### config.mk
export PLATFORM = asap7
export DESIGN_NAME = led_fade_drv
export DESIGN_NICKNAME = d
export VERILOG_FILES = /design/src/rtl/led_fade_drv.sv
export SDC_FILE = /design/constraint.sdc
export NUM_CORES = 1
export LEC_CHECK = 0
export BUFFER_PORTS_ARGS = -buffer_cell BUFx2_ASAP7_75t_R
export CORE_MARGIN = 1.5
export CORE_UTILIZATION = 55
export CORNER = BC
export CTS_BUF_LIST = BUFx16f_ASAP7_75t_R
export DETAILED_ROUTE_END_ITERATION = 8
export GPL_TIMING_DRIVEN = 0
export PLACE_DENSITY = 0.8
export SLEW_MARGIN = 40
export SYNTH_ARGS = -nofsm -noshare
export SYNTH_HDL_FRONTEND = slang
export SYNTH_SLANG_ARGS = --single-unit
### constraint.sdc
# times in ps, capacitances in fF
create_clock -name clk -period 460 [get_ports clk]
set_input_delay 46 -clock clk [delete_from_list [all_inputs] [get_ports clk]]
set_output_delay 46 -clock clk [all_outputs]
set_load 1 [all_outputs]
### src/rtl/led_fade_drv.sv
// ---------------------------------------------------------------------------
// led_fade_drv
//
// Twelve-channel LED driver that turns an on/off pattern into PWM drive with
// a fading afterglow. Every LED that is switched on by the pattern snaps to
// full brightness (level 15). Once the pattern lets go of it, the LED decays
// one level every DECAY_DIV PWM periods until it is dark. Brightness is
// rendered as a 15-slot PWM, so level L is lit for L of the 15 slots. All
// channels share one prescaler, one slot counter and one decay counter, so
// every LED is in phase with every other.
//
// Parameters
//   PWM_DIV    clk cycles per PWM slot (1..65535)
//   DECAY_DIV  PWM periods per brightness decay step (1..255)
//
// Ports
//   clk         sole clock, rising edge
//   rst         asynchronous active-high reset
//   pattern_in  [11:0] on/off pattern from the rotating-pattern generator
//   enable      1 = drive LEDs, 0 = blank LEDs and clear all fade state
//   led         [11:0] registered PWM drive, 1 = lit
//   frame_sync  registered one-cycle pulse after the last slot of a period
// ---------------------------------------------------------------------------
module led_fade_drv #(
  parameter int unsigned PWM_DIV   = 2,
  parameter int unsigned DECAY_DIV = 4
) (
  input  logic        clk,
  input  logic        rst,
  input  logic [11:0] pattern_in,
  input  logic        enable,
  output logic [11:0] led,
  output logic        frame_sync
);

  localparam logic [15:0] PRESC_LAST = 16'(PWM_DIV - 1);
  localparam logic [7:0]  DECAY_LAST = 8'(DECAY_DIV - 1);
  localparam logic [3:0]  SLOT_LAST  = 4'd14;
  localparam logic [3:0]  LEVEL_FULL = 4'd15;

  logic [11:0]      pattern_q;
  logic [15:0]      presc_q,      presc_d;
  logic [3:0]       pwm_cnt_q,    pwm_cnt_d;
  logic [7:0]       decay_cnt_q,  decay_cnt_d;
  logic [11:0][3:0] level_q,      level_d;
  logic [11:0]      led_q,        led_d;
  logic             frame_sync_q, frame_sync_d;

  logic slot_tick;
  logic period_end;
  logic decay_tick;

  assign led        = led_q;
  assign frame_sync = frame_sync_q;

  // Timing strobes decoded from the shared counters. period_end marks the
  // final clock of slot 14; decay_tick is the subset of those period ends on
  // which the brightness levels step down.
  always_comb begin
    slot_tick  = (presc_q == PRESC_LAST);
    period_end = slot_tick && (pwm_cnt_q == SLOT_LAST);
    decay_tick = period_end && (decay_cnt_q == DECAY_LAST);
  end

  // Shared timebase: prescaler -> PWM slot counter -> decay counter. Holding
  // enable low parks everything at zero, so re-enabling always starts a
  // fresh period from slot 0.
  always_comb begin
    presc_d     = presc_q;
    pwm_cnt_d   = pwm_cnt_q;
    decay_cnt_d = decay_cnt_q;

    if (!enable) begin
      presc_d     = '0;
      pwm_cnt_d   = '0;
      decay_cnt_d = '0;
    end else begin
      presc_d = slot_tick ? 16'd0 : presc_q + 16'd1;

      if (slot_tick) begin
        pwm_cnt_d = (pwm_cnt_q == SLOT_LAST) ? 4'd0 : pwm_cnt_q + 4'd1;
      end

      if (period_end) begin
        decay_cnt_d = (decay_cnt_q == DECAY_LAST) ? 8'd0 : decay_cnt_q + 8'd1;
      end
    end
  end

  // Per-channel brightness. A lit pattern bit wins over a coincident decay
  // step, so a channel re-triggered on the decay cycle lands on 15 rather
  // than 14. The decrement is guarded so a dark channel stays dark instead
  // of wrapping back to full brightness.
  always_comb begin
    level_d = level_q;
    for (int i = 0; i < 12; i++) begin
      if (!enable) begin
        level_d[i] = 4'd0;
      end else if (pattern_q[i]) begin
        level_d[i] = LEVEL_FULL;
      end else if (decay_tick && (level_q[i] != 4'd0)) begin
        level_d[i] = level_q[i] - 4'd1;
      end
    end
  end

  // PWM compare. Level 15 exceeds every slot index (max 14) so it is solid
  // on; level 0 never exceeds one so it is solid off.
  always_comb begin
    led_d = '0;
    for (int i = 0; i < 12; i++) begin
      led_d[i] = enable && (level_q[i] > pwm_cnt_q);
    end
    frame_sync_d = enable && period_end;
  end

  // State registers. Reset clears everything immediately; nothing is
  // cleared on release, so the first edge afterwards simply starts counting.
  always_ff @(posedge clk or posedge rst) begin
    if (rst) begin
      pattern_q    <= '0;
      presc_q      <= '0;
      pwm_cnt_q    <= '0;
      decay_cnt_q  <= '0;
      level_q      <= '0;
      led_q        <= '0;
      frame_sync_q <= 1'b0;
    end else begin
      pattern_q    <= pattern_in;
      presc_q      <= presc_d;
      pwm_cnt_q    <= pwm_cnt_d;
      decay_cnt_q  <= decay_cnt_d;
      level_q      <= level_d;
      led_q        <= led_d;
      frame_sync_q <= frame_sync_d;
    end
  end

endmodule

==> metrics, run 1 <==
setup TNS=0 ps; CP max stage delay=between 50 and 60 ps; Die ar.=221.8 sq um; slowest cell on the critical path=DFFASRHQNx1; register bit total from synthesis=101; worst r2r dst=presc_q[15]; Rows=43; fmax=3714 MHz; crit-path max FO=7; Syn-to-layout area delta=17.81%; Gate Count Post-Synth=534; CP cell instances=OR5x2 -> OR5x1 -> OR5x1 -> OR3x1 -> XNOR2x1 -> AND2x4; syn_area_per_cell=0.1457 sq um; initial DRC count=142; CTS buffer count=9; GR Util All Layers=under 10%; Clock Tree Buf Depth=2; Num Clock Sinks=101; die height=around 15 um; Routed WL=1423 um; DR WL/cell=1.858 um; routed vias=5,192; Max Slew Vio Count=0; CP startpoint kind=register; Final Critical Period=269.2 ps; GPL Wtd Cong=0.5380; Fin. Hold Viols=0; CTS tree=done; Pleak=0.04612 uW; Vias per Instance=6.778; final worst-path cycle share=58.53%; clock latency on the worst-skew pair=40 ps; setup bufs post-CTS=0; worst hold path cell count=1; Yosys cell types=29; # diodes=0; worst hold endpoint=pattern_q[1]; Worst VDD drop=a little under 0.004 V; Worst Setup SP=presc_q[0]; Top Ports=28; Setup-failing EPs final=0; fraction of layout cells with a size suffix above 1=33.09%; vias in the first global route=4,908; hold_sp=pattern_in[1]; Crit path buffers/inverters=0; Worst R2R Setup Slack=191 ps; Clk pin slew, worst setup/hold paths=14 ps; root buffer cell=BUFx16f; outcome=complete, no violations; Critical Path RT=486 ps; largest net degree at the start of global routing=39; initial core utilization=56.40%; Reg-to-Reg Start=presc_q[0]; Hold Crit Class=input pin to register; Hold Buf Count CTS=0; Seq/Total Area, Yosys=49.22%; Pre-antenna DRT Iters=4; drt drc=0; cell mode on critical path=OR5x1; crit-path leading delay family=simple AND/OR/NAND/NOR gates; R2R cell count=6; RSZ-0062 raised after global routing=false; Final #Nets=690; Mapped Area=77.78 sq um; I/O Buffers=27; hpwl dp=1016 um; remaining global-route overflow=0; die width=~15 um; crit path DAT=295 ps; pre-CTS setup slack=194.0 ps; max_slew headroom=between 80% and 90%; most frequent cells in the layout=DFFASRHQNx1, TIEHIx1, INVx1; post-cts sizing count=0; H-tree levels=3; max cap viols=0; PD cells=7917 mW/mm^2; PnR worst setup slack=190.8 ps; Slew @ Worst Pin=56.43 ps; post-route ant nets=0; Synth warnings=1; Worst Setup End Kind=register; WS Path Type=register to register; Crit path depth=6; Core Box Area=137.9 sq um; clock skew=4.106 ps; first-pass GRT wire length=2324 um
## worst reg2reg max path, stage delays in order (launching register included)
cell and delay, ps:
DFFASRHQNx1 58, OR5x2 51, OR5x1 44, OR5x1 46, OR3x1 30, XNOR2x1 12, AND2x4 15
## layer usage
layer  up-vias  wire [um]  GRT usage, %
M5           0         32         2.256
M3         296        764         17.55
M2        2921        503         16.78
M7           -          0             0
M1        1942          -             -
M6           0          0             0
M4          33        123         1.913
## cells by family (layout without fill, tap and decap cells)
logic type | after synthesis | count (layout) | share of synthesized area [%]
other | 1 | 101 | 0.05623
AO/OA/AOI/OAI | 105 | 105 | 14.11
adder cells (fa/ha/maj) | 36 | 36 | 6.073
XOR/XNOR | 19 | 19 | 3.936
AND/OR/NAND/NOR | 169 | 169 | 19.91
buffers and inverters | 103 | 149 | 6.692
flip-flops | 101 | 101 | 49.22
## metrics by stage
stage | util, % | power, uW | hold WS [ps] | cells | instance area (sq um)
3_5_place_dp | 63.53 | 395.7 | 39.48 | 750 | 87.63
6_report | 66.44 | 725.5 | 3.179 | 766 | 91.64
3_3_place_gp | 62.81 | 391.5 | 39.08 | 747 | 86.63
4_1_cts | 66.44 | 728.9 | 0.2955 | 766 | 91.64
5_1_grt | 66.44 | 746.4 | 2.062 | 766 | 91.64
2_1_floorplan | - | 375.5 | 36.03 | 634 | 82.16
## cells in the mapped netlist (all sizes together)
library cell / instances / area (sq um)
AND2: 40 / 3.558
AND3: 43 / 3.762
AND4: 21 / 2.143
AND5: 1 / 0.1166
AO21: 28 / 2.449
AOI21: 20 / 2.333
BUF: 24 / 1.750
DFFASRHQN: 101 / 38.29
INV: 79 / 3.455
MAJ: 36 / 4.724
NAND2: 29 / 2.537
NOR2: 12 / 1.050
OA21: 45 / 4.593
OA211: 2 / 0.2333
OA31: 2 / 0.4374
OAI21: 8 / 0.9331
OR2: 8 / 0.7290
OR3: 6 / 0.5832
OR4: 4 / 0.4082
OR5: 5 / 0.5978
TIEHI: 1 / 0.04374
XNOR2: 13 / 2.100
XOR2: 6 / 0.9623
## area by class of cell
| class | count | area [sq um] |
|---|---|---|
| Buffer | 24 | 1.750 |
| Clock buffer | 9 | 2.887 |
| Clock inverter | 7 | 1.123 |
| Fill cell | 692 | 46.29 |
| Inverter | 79 | 3.485 |
| Multi-Input combinational cell | 329 | 34.25 |
| Sequential cell | 101 | 38.29 |
| Tap cell | 86 | 2.508 |
| Tie cell | 101 | 4.418 |
| Timing Repair Buffer | 30 | 2.931 |
## how the worst max path moves through the flow
stage / end
6_report: presc_q[15]
5_1_grt: presc_q[15]
4_1_cts: presc_q[15]
3_5_place_dp: presc_q[15]
3_3_place_gp: level_q[30]
2_1_floorplan: presc_q[15]
## flip-flops by register name, summed over array words and instances (netlist names)
| name | count |
|---|---|
| level_q | 48 |
| led | 12 |
| decay_cnt_q | 8 |
| pattern_q | 12 |
| presc_q | 16 |
| pwm_cnt_q | 4 |
| frame_sync | 1 |
## power by group
group,leakage (uW),switching [uW],internal [uW]
Clock,0.00348,145,189
Sequential,0.0112,18.1,251
Combinational,0.0315,59.4,63.0
No activity file was read; power rests on OpenSTA's default activity.
==> run 2: changes to the inputs <==
- clock period: 460 -> 280 ps (I/O delays scaled with it)
==> metrics, run 2 (synthesis results as in run 1) <==
PD cells=about 13,000 mW/mm^2; # diodes=0; Max Slew Vio Count=0; cell mode on critical path=OR5x1; hpwl dp=1016 um; first-pass GRT wire length=2363 um; Worst R2R Setup Slack=~11 ps; final worst-path cycle share=between 90% and 100%; vias in the first global route=roughly 5,000; die width=14.89 um; Top Ports=28; DR WL M3=approximately 790 um; R2R cell count=6; crit-path max FO=7; initial DRC count=~150; CTS tree=done; clock skew=4.106 ps; GR Util All Layers=8.091%; initial core utilization=56.40%; Pleak=0.04716 uW; M4 wire len=123 um; Routed WL=1446 um; I/O Buffers=27; Hold Crit Class=input pin to async pin; biggest registers after layout=level_q x48, presc_q x16; Vias per Instance=6.656; root buffer cell=BUFx16f; Critical Path RT=a little over 300 ps; worst r2r dst=presc_q[15]; PnR worst setup slack=10.73 ps; Pre-antenna DRT Iters=4; outcome=complete, no violations; WS Path Type=register to register; Final #Nets=714; Num Clock Sinks=101; wire length on M2=500 um; DR WL/cell=1.830 um; largest net degree at the start of global routing=39; most frequent cells in the layout=DFFASRHQNx1, TIEHIx1, INVx1; post-route ant nets=0; fmax=about 3700 MHz; crit path DAT=295 ps; Syn-to-layout area delta=20.06%; clock latency on the worst-skew pair=around 40 ps; Clk pin slew, worst setup/hold paths=11 ps; H-tree levels=3; max reg flops=48; Core Box Area=~140 sq um; Slew @ Worst Pin=56.20 ps; DR top layer=M6; slowest cell on the critical path=DFFASRHQNx1; setup bufs post-CTS=0; RSZ-0062 raised after global routing=false; CP cell instances=OR5x2 -> OR5x1 -> OR5x1 -> OR3x1 -> XNOR2x1 -> AND2x4; Largest Register=level_q; CTS buffer count=9; drt drc=0; CP max stage delay=a little under 60 ps; Clock Tree Buf Depth=2; routed vias=between 5,000 and 6,000; Rows=43; Worst VDD drop=~0.0065 V; remaining global-route overflow=0; Fin. Hold Viols=0; Final Non-Filler Cells=790; fill cell count=691; max_slew headroom=82.44%; max cap viols=0; GPL Wtd Cong=0.5380; pre-CTS setup slack=13.97 ps; fraction of layout cells with a size suffix above 1=35.37%; post-placement cell count=750; die height=14.89 um; CP startpoint kind=register; Final Critical Period=269.3 ps; Setup-failing EPs final=0; Worst Setup End Kind=register; Die ar.=221.8 sq um; Reg-to-Reg Start=presc_q[0]; setup TNS=0 ps
run 2: cell types whose count changed in the layout (fill, tap and decap cells not counted), sizes merged:
cell / delta
BUF: +24
run 2: layout make-up:
class                   count  area [sq um]  share of cell area, %
well taps                  86         2.508                  2.685
repair buffers             54         4.680                  5.012
tie cells                 101         4.418                  4.731
clock buffers               9         2.887                  3.091
plain buffers              24         1.750                  1.874
inverters                  79         3.485                  3.731
flip-flops and latches    101         38.29                  41.00
clock inverters             7         1.123                  1.202
multi-input cells         329         34.25                  36.67
run 2: per-layer routing:
layer,GRT usage [%],up-vias
M5,2.220,4
M2,16.99,2920
M6,0,0
M7,0,-
M1,-,1990
M4,1.861,39
M3,18.05,305
run 2: critical path: cells and delay by family, from the launching register on:
kind          cells  cell delay [ps]
xor+xnor          1               12
flops             1               58
simple gates      5              184
run 2: stage by stage:
stage / utilization, % / hold slack, ps / area, sq um / total power, uW
after floorplan: - / 18.03 / 82.16 / 616.8
after global placement: 62.81 / 29.08 / 86.63 / 643.2
after detailed placement: 63.53 / 29.13 / 87.63 / 650.1
after CTS: 67.71 / 2.774 / 93.38 / 1205
after global routing: 67.71 / 1.436 / 93.38 / 1234
final: 67.71 / 3.294 / 93.38 / 1199
run 2: worst max path at each step:
stage,depth (start not counted),start,slack [ps],end
6_report,6,presc_q[0],11,presc_q[15]
5_1_grt,6,presc_q[0],6,presc_q[15]
4_1_cts,6,presc_q[0],12,presc_q[15]
3_5_place_dp,6,presc_q[0],14,presc_q[15]
3_3_place_gp,2,rst,7,level_q[30]
2_1_floorplan,6,presc_q[0],25,presc_q[15]
run 2: where the power goes:
group / leakage (uW) / switching [uW] / total [uW] / internal [uW]
combinational: 0.0325 / 99.5 / 209 / 109
sequential: 0.0112 / 29.7 / 442 / 413
clock: 0.00348 / 238 / 548 / 311
total: 0.0472 / 367 / 1200 / 832
run 2: timing repair:
| action | in CTS | in global routing |
|---|---|---|
| gates resized for setup | 0 | 0 |
| hold buffers | 24 | 0 |
| endpoints found under the hold margin | 12 | 0 |
==> run 3: changes to the inputs <==
- HOLD_SLACK_MARGIN: default -> 15.0
- RECOVER_POWER: default -> 50
==> metrics, run 3 (synthesis results as in run 1) <==
remaining global-route overflow=0; Vias per Instance=6.630; Max Slew Vio Count=0; Clock power frac=45.8%; H-tree levels=3; multi-input logic area=34.25 sq um; post-route ant nets=0; setup TNS=0 ps; GPL Wtd Cong=0.5380; Pleak=0.04696 uW; Worst R2R Setup Slack=11 ps; I/O Buffers=27; clock latency on the worst-skew pair=41 ps; fin area=93.73 sq um; Pre-antenna DRT Iters=4; crit-path max FO=7; Final #Nets=729; largest net degree at the start of global routing=39; die width=about 15 um; Fin. Hold Viols=0; initial core utilization=56.40%; fmax=3714 MHz; Worst Setup End Kind=register; final worst-path cycle share=96.17%; setup bufs post-CTS=0; CTS buffer count=9; Top Ports=28; Hold Crit Class=input pin to register; Placed Area=87.63 sq um; Die ar.=221.8 sq um; worst hold path cell count=4; # diodes=0; RSZ-0062 raised after global routing=false; crit path DAT=roughly 290 ps; Syn-to-layout area delta=20.51%; Clk pin slew, worst setup/hold paths=12 ps; Final Critical Period=269.3 ps; hpwl dp=1016 um; part of the power in registers=roughly 37%; max reg flops=48; post-placement cell count=750; drt drc=0; Worst VDD drop=between 0.006 and 0.007 V; Critical Path RT=a little over 300 ps; sw frac=30.70%; max cap viols=0; CTS tree=done; R2R cell count=6; outcome=complete, no violations; root buffer cell=BUFx16f; routed vias=roughly 5,300; CP startpoint kind=register; PD cells=12,800 mW/mm^2; max_slew headroom=59.23%; Reg-to-Reg Start=presc_q[0]; vias in the first global route=5,065; Slew @ Worst Pin=130.4 ps; most frequent cells in the layout=DFFASRHQNx1, TIEHIx1, BUFx2; Num Clock Sinks=101; Largest Register=level_q; Setup-failing EPs final=0; Rows=43; initial DRC count=121; clock skew=4.576 ps; fill cell count=693; Core Box Area=137.9 sq um; Int Pwr=approximately 830 uW; WS Path Type=register to register; first-pass GRT wire length=2386 um; worst hold endpoint=pattern_q[6]; hold_sp=pattern_in[6]; biggest registers after layout=level_q x48, presc_q x16; Gate power share=17.4%; Final Total Pwr=1200 uW; worst r2r dst=presc_q[15]; die height=14.89 um; Final Non-Filler Cells=805; area occupied by registers=38.29 sq um; Routed WL=around 1500 um; Psw=368.4 uW; Clock Tree Buf Depth=2; fraction of layout cells with a size suffix above 1=36.72%; DR WL/cell=1.810 um; GR Util All Layers=8.157%
-- run 3: changes by cell type in the layout (fill, tap and decap cells not counted), sizes merged --
cell / previous run / this run
BUF: 87 / 102
-- run 3: worst max-delay path by stage --
stage                  end  slack, ps        from
2_1_floorplan  presc_q[15]         25  presc_q[0]
3_3_place_gp   level_q[30]          7         rst
3_5_place_dp   presc_q[15]         14  presc_q[0]
4_1_cts        presc_q[15]         12  presc_q[0]
5_1_grt        presc_q[15]          6  presc_q[0]
6_report       presc_q[15]         11  presc_q[0]
-- run 3: stage by stage --
step / utilization, % / hold WS [ps] / setup slack, ps
2_1_floorplan: - / 18.03 / 24.90
3_3_place_gp: 62.81 / 29.08 / 6.536
3_5_place_dp: 63.53 / 29.13 / 13.97
4_1_cts: 68.50 / 17.74 / 12.22
5_1_grt: 67.96 / 20.77 / 5.881
6_report: 67.96 / 20.52 / 10.72
-- run 3: critical path, cell delays in order (launching register included) --
cell         delay [ps]
DFFASRHQNx1          58
OR5x2                50
OR5x1                43
OR5x1                45
OR3x1                30
XNOR2x1              12
AND2x4               15
-- run 3: metal layers --
layer | GRT usage [%] | routed length [um]
M2 | 17.14 | 515
M3 | 18.02 | 784
M4 | 1.896 | 119
M5 | 2.456 | 38
M6 | 0 | 0
M7 | 0 | 0
-- run 3: area by class of cell --
type / instances / area share [%]
inverter: 79 / 3.718
tie: 101 / 4.713
buffer: 24 / 1.867
multi-input combinational: 329 / 36.54
tap: 86 / 2.675
timing repair buffer: 69 / 5.366
clock inverter: 7 / 1.198
sequential: 101 / 40.85
clock buffer: 9 / 3.080
-- run 3: repair_timing --
action                                 in CTS  in global routing
hold buffers                               39                  0
endpoints found under the hold margin      48                  0
resized for setup                           0                  0
-- run 3: power groups by stage --
| stage | Combinational, uW | Sequential [uW] | Clock (uW) |
|---|---|---|---|
| after floorplan | 169 | 448 | 0 |
| after detailed placement | 200 | 450 | 0 |
| final | 208 | 442 | 549 |
| after CTS | 212 | 443 | 554 |
| after global placement | 192 | 452 | 0 |
| after global routing | 218 | 444 | 572 |
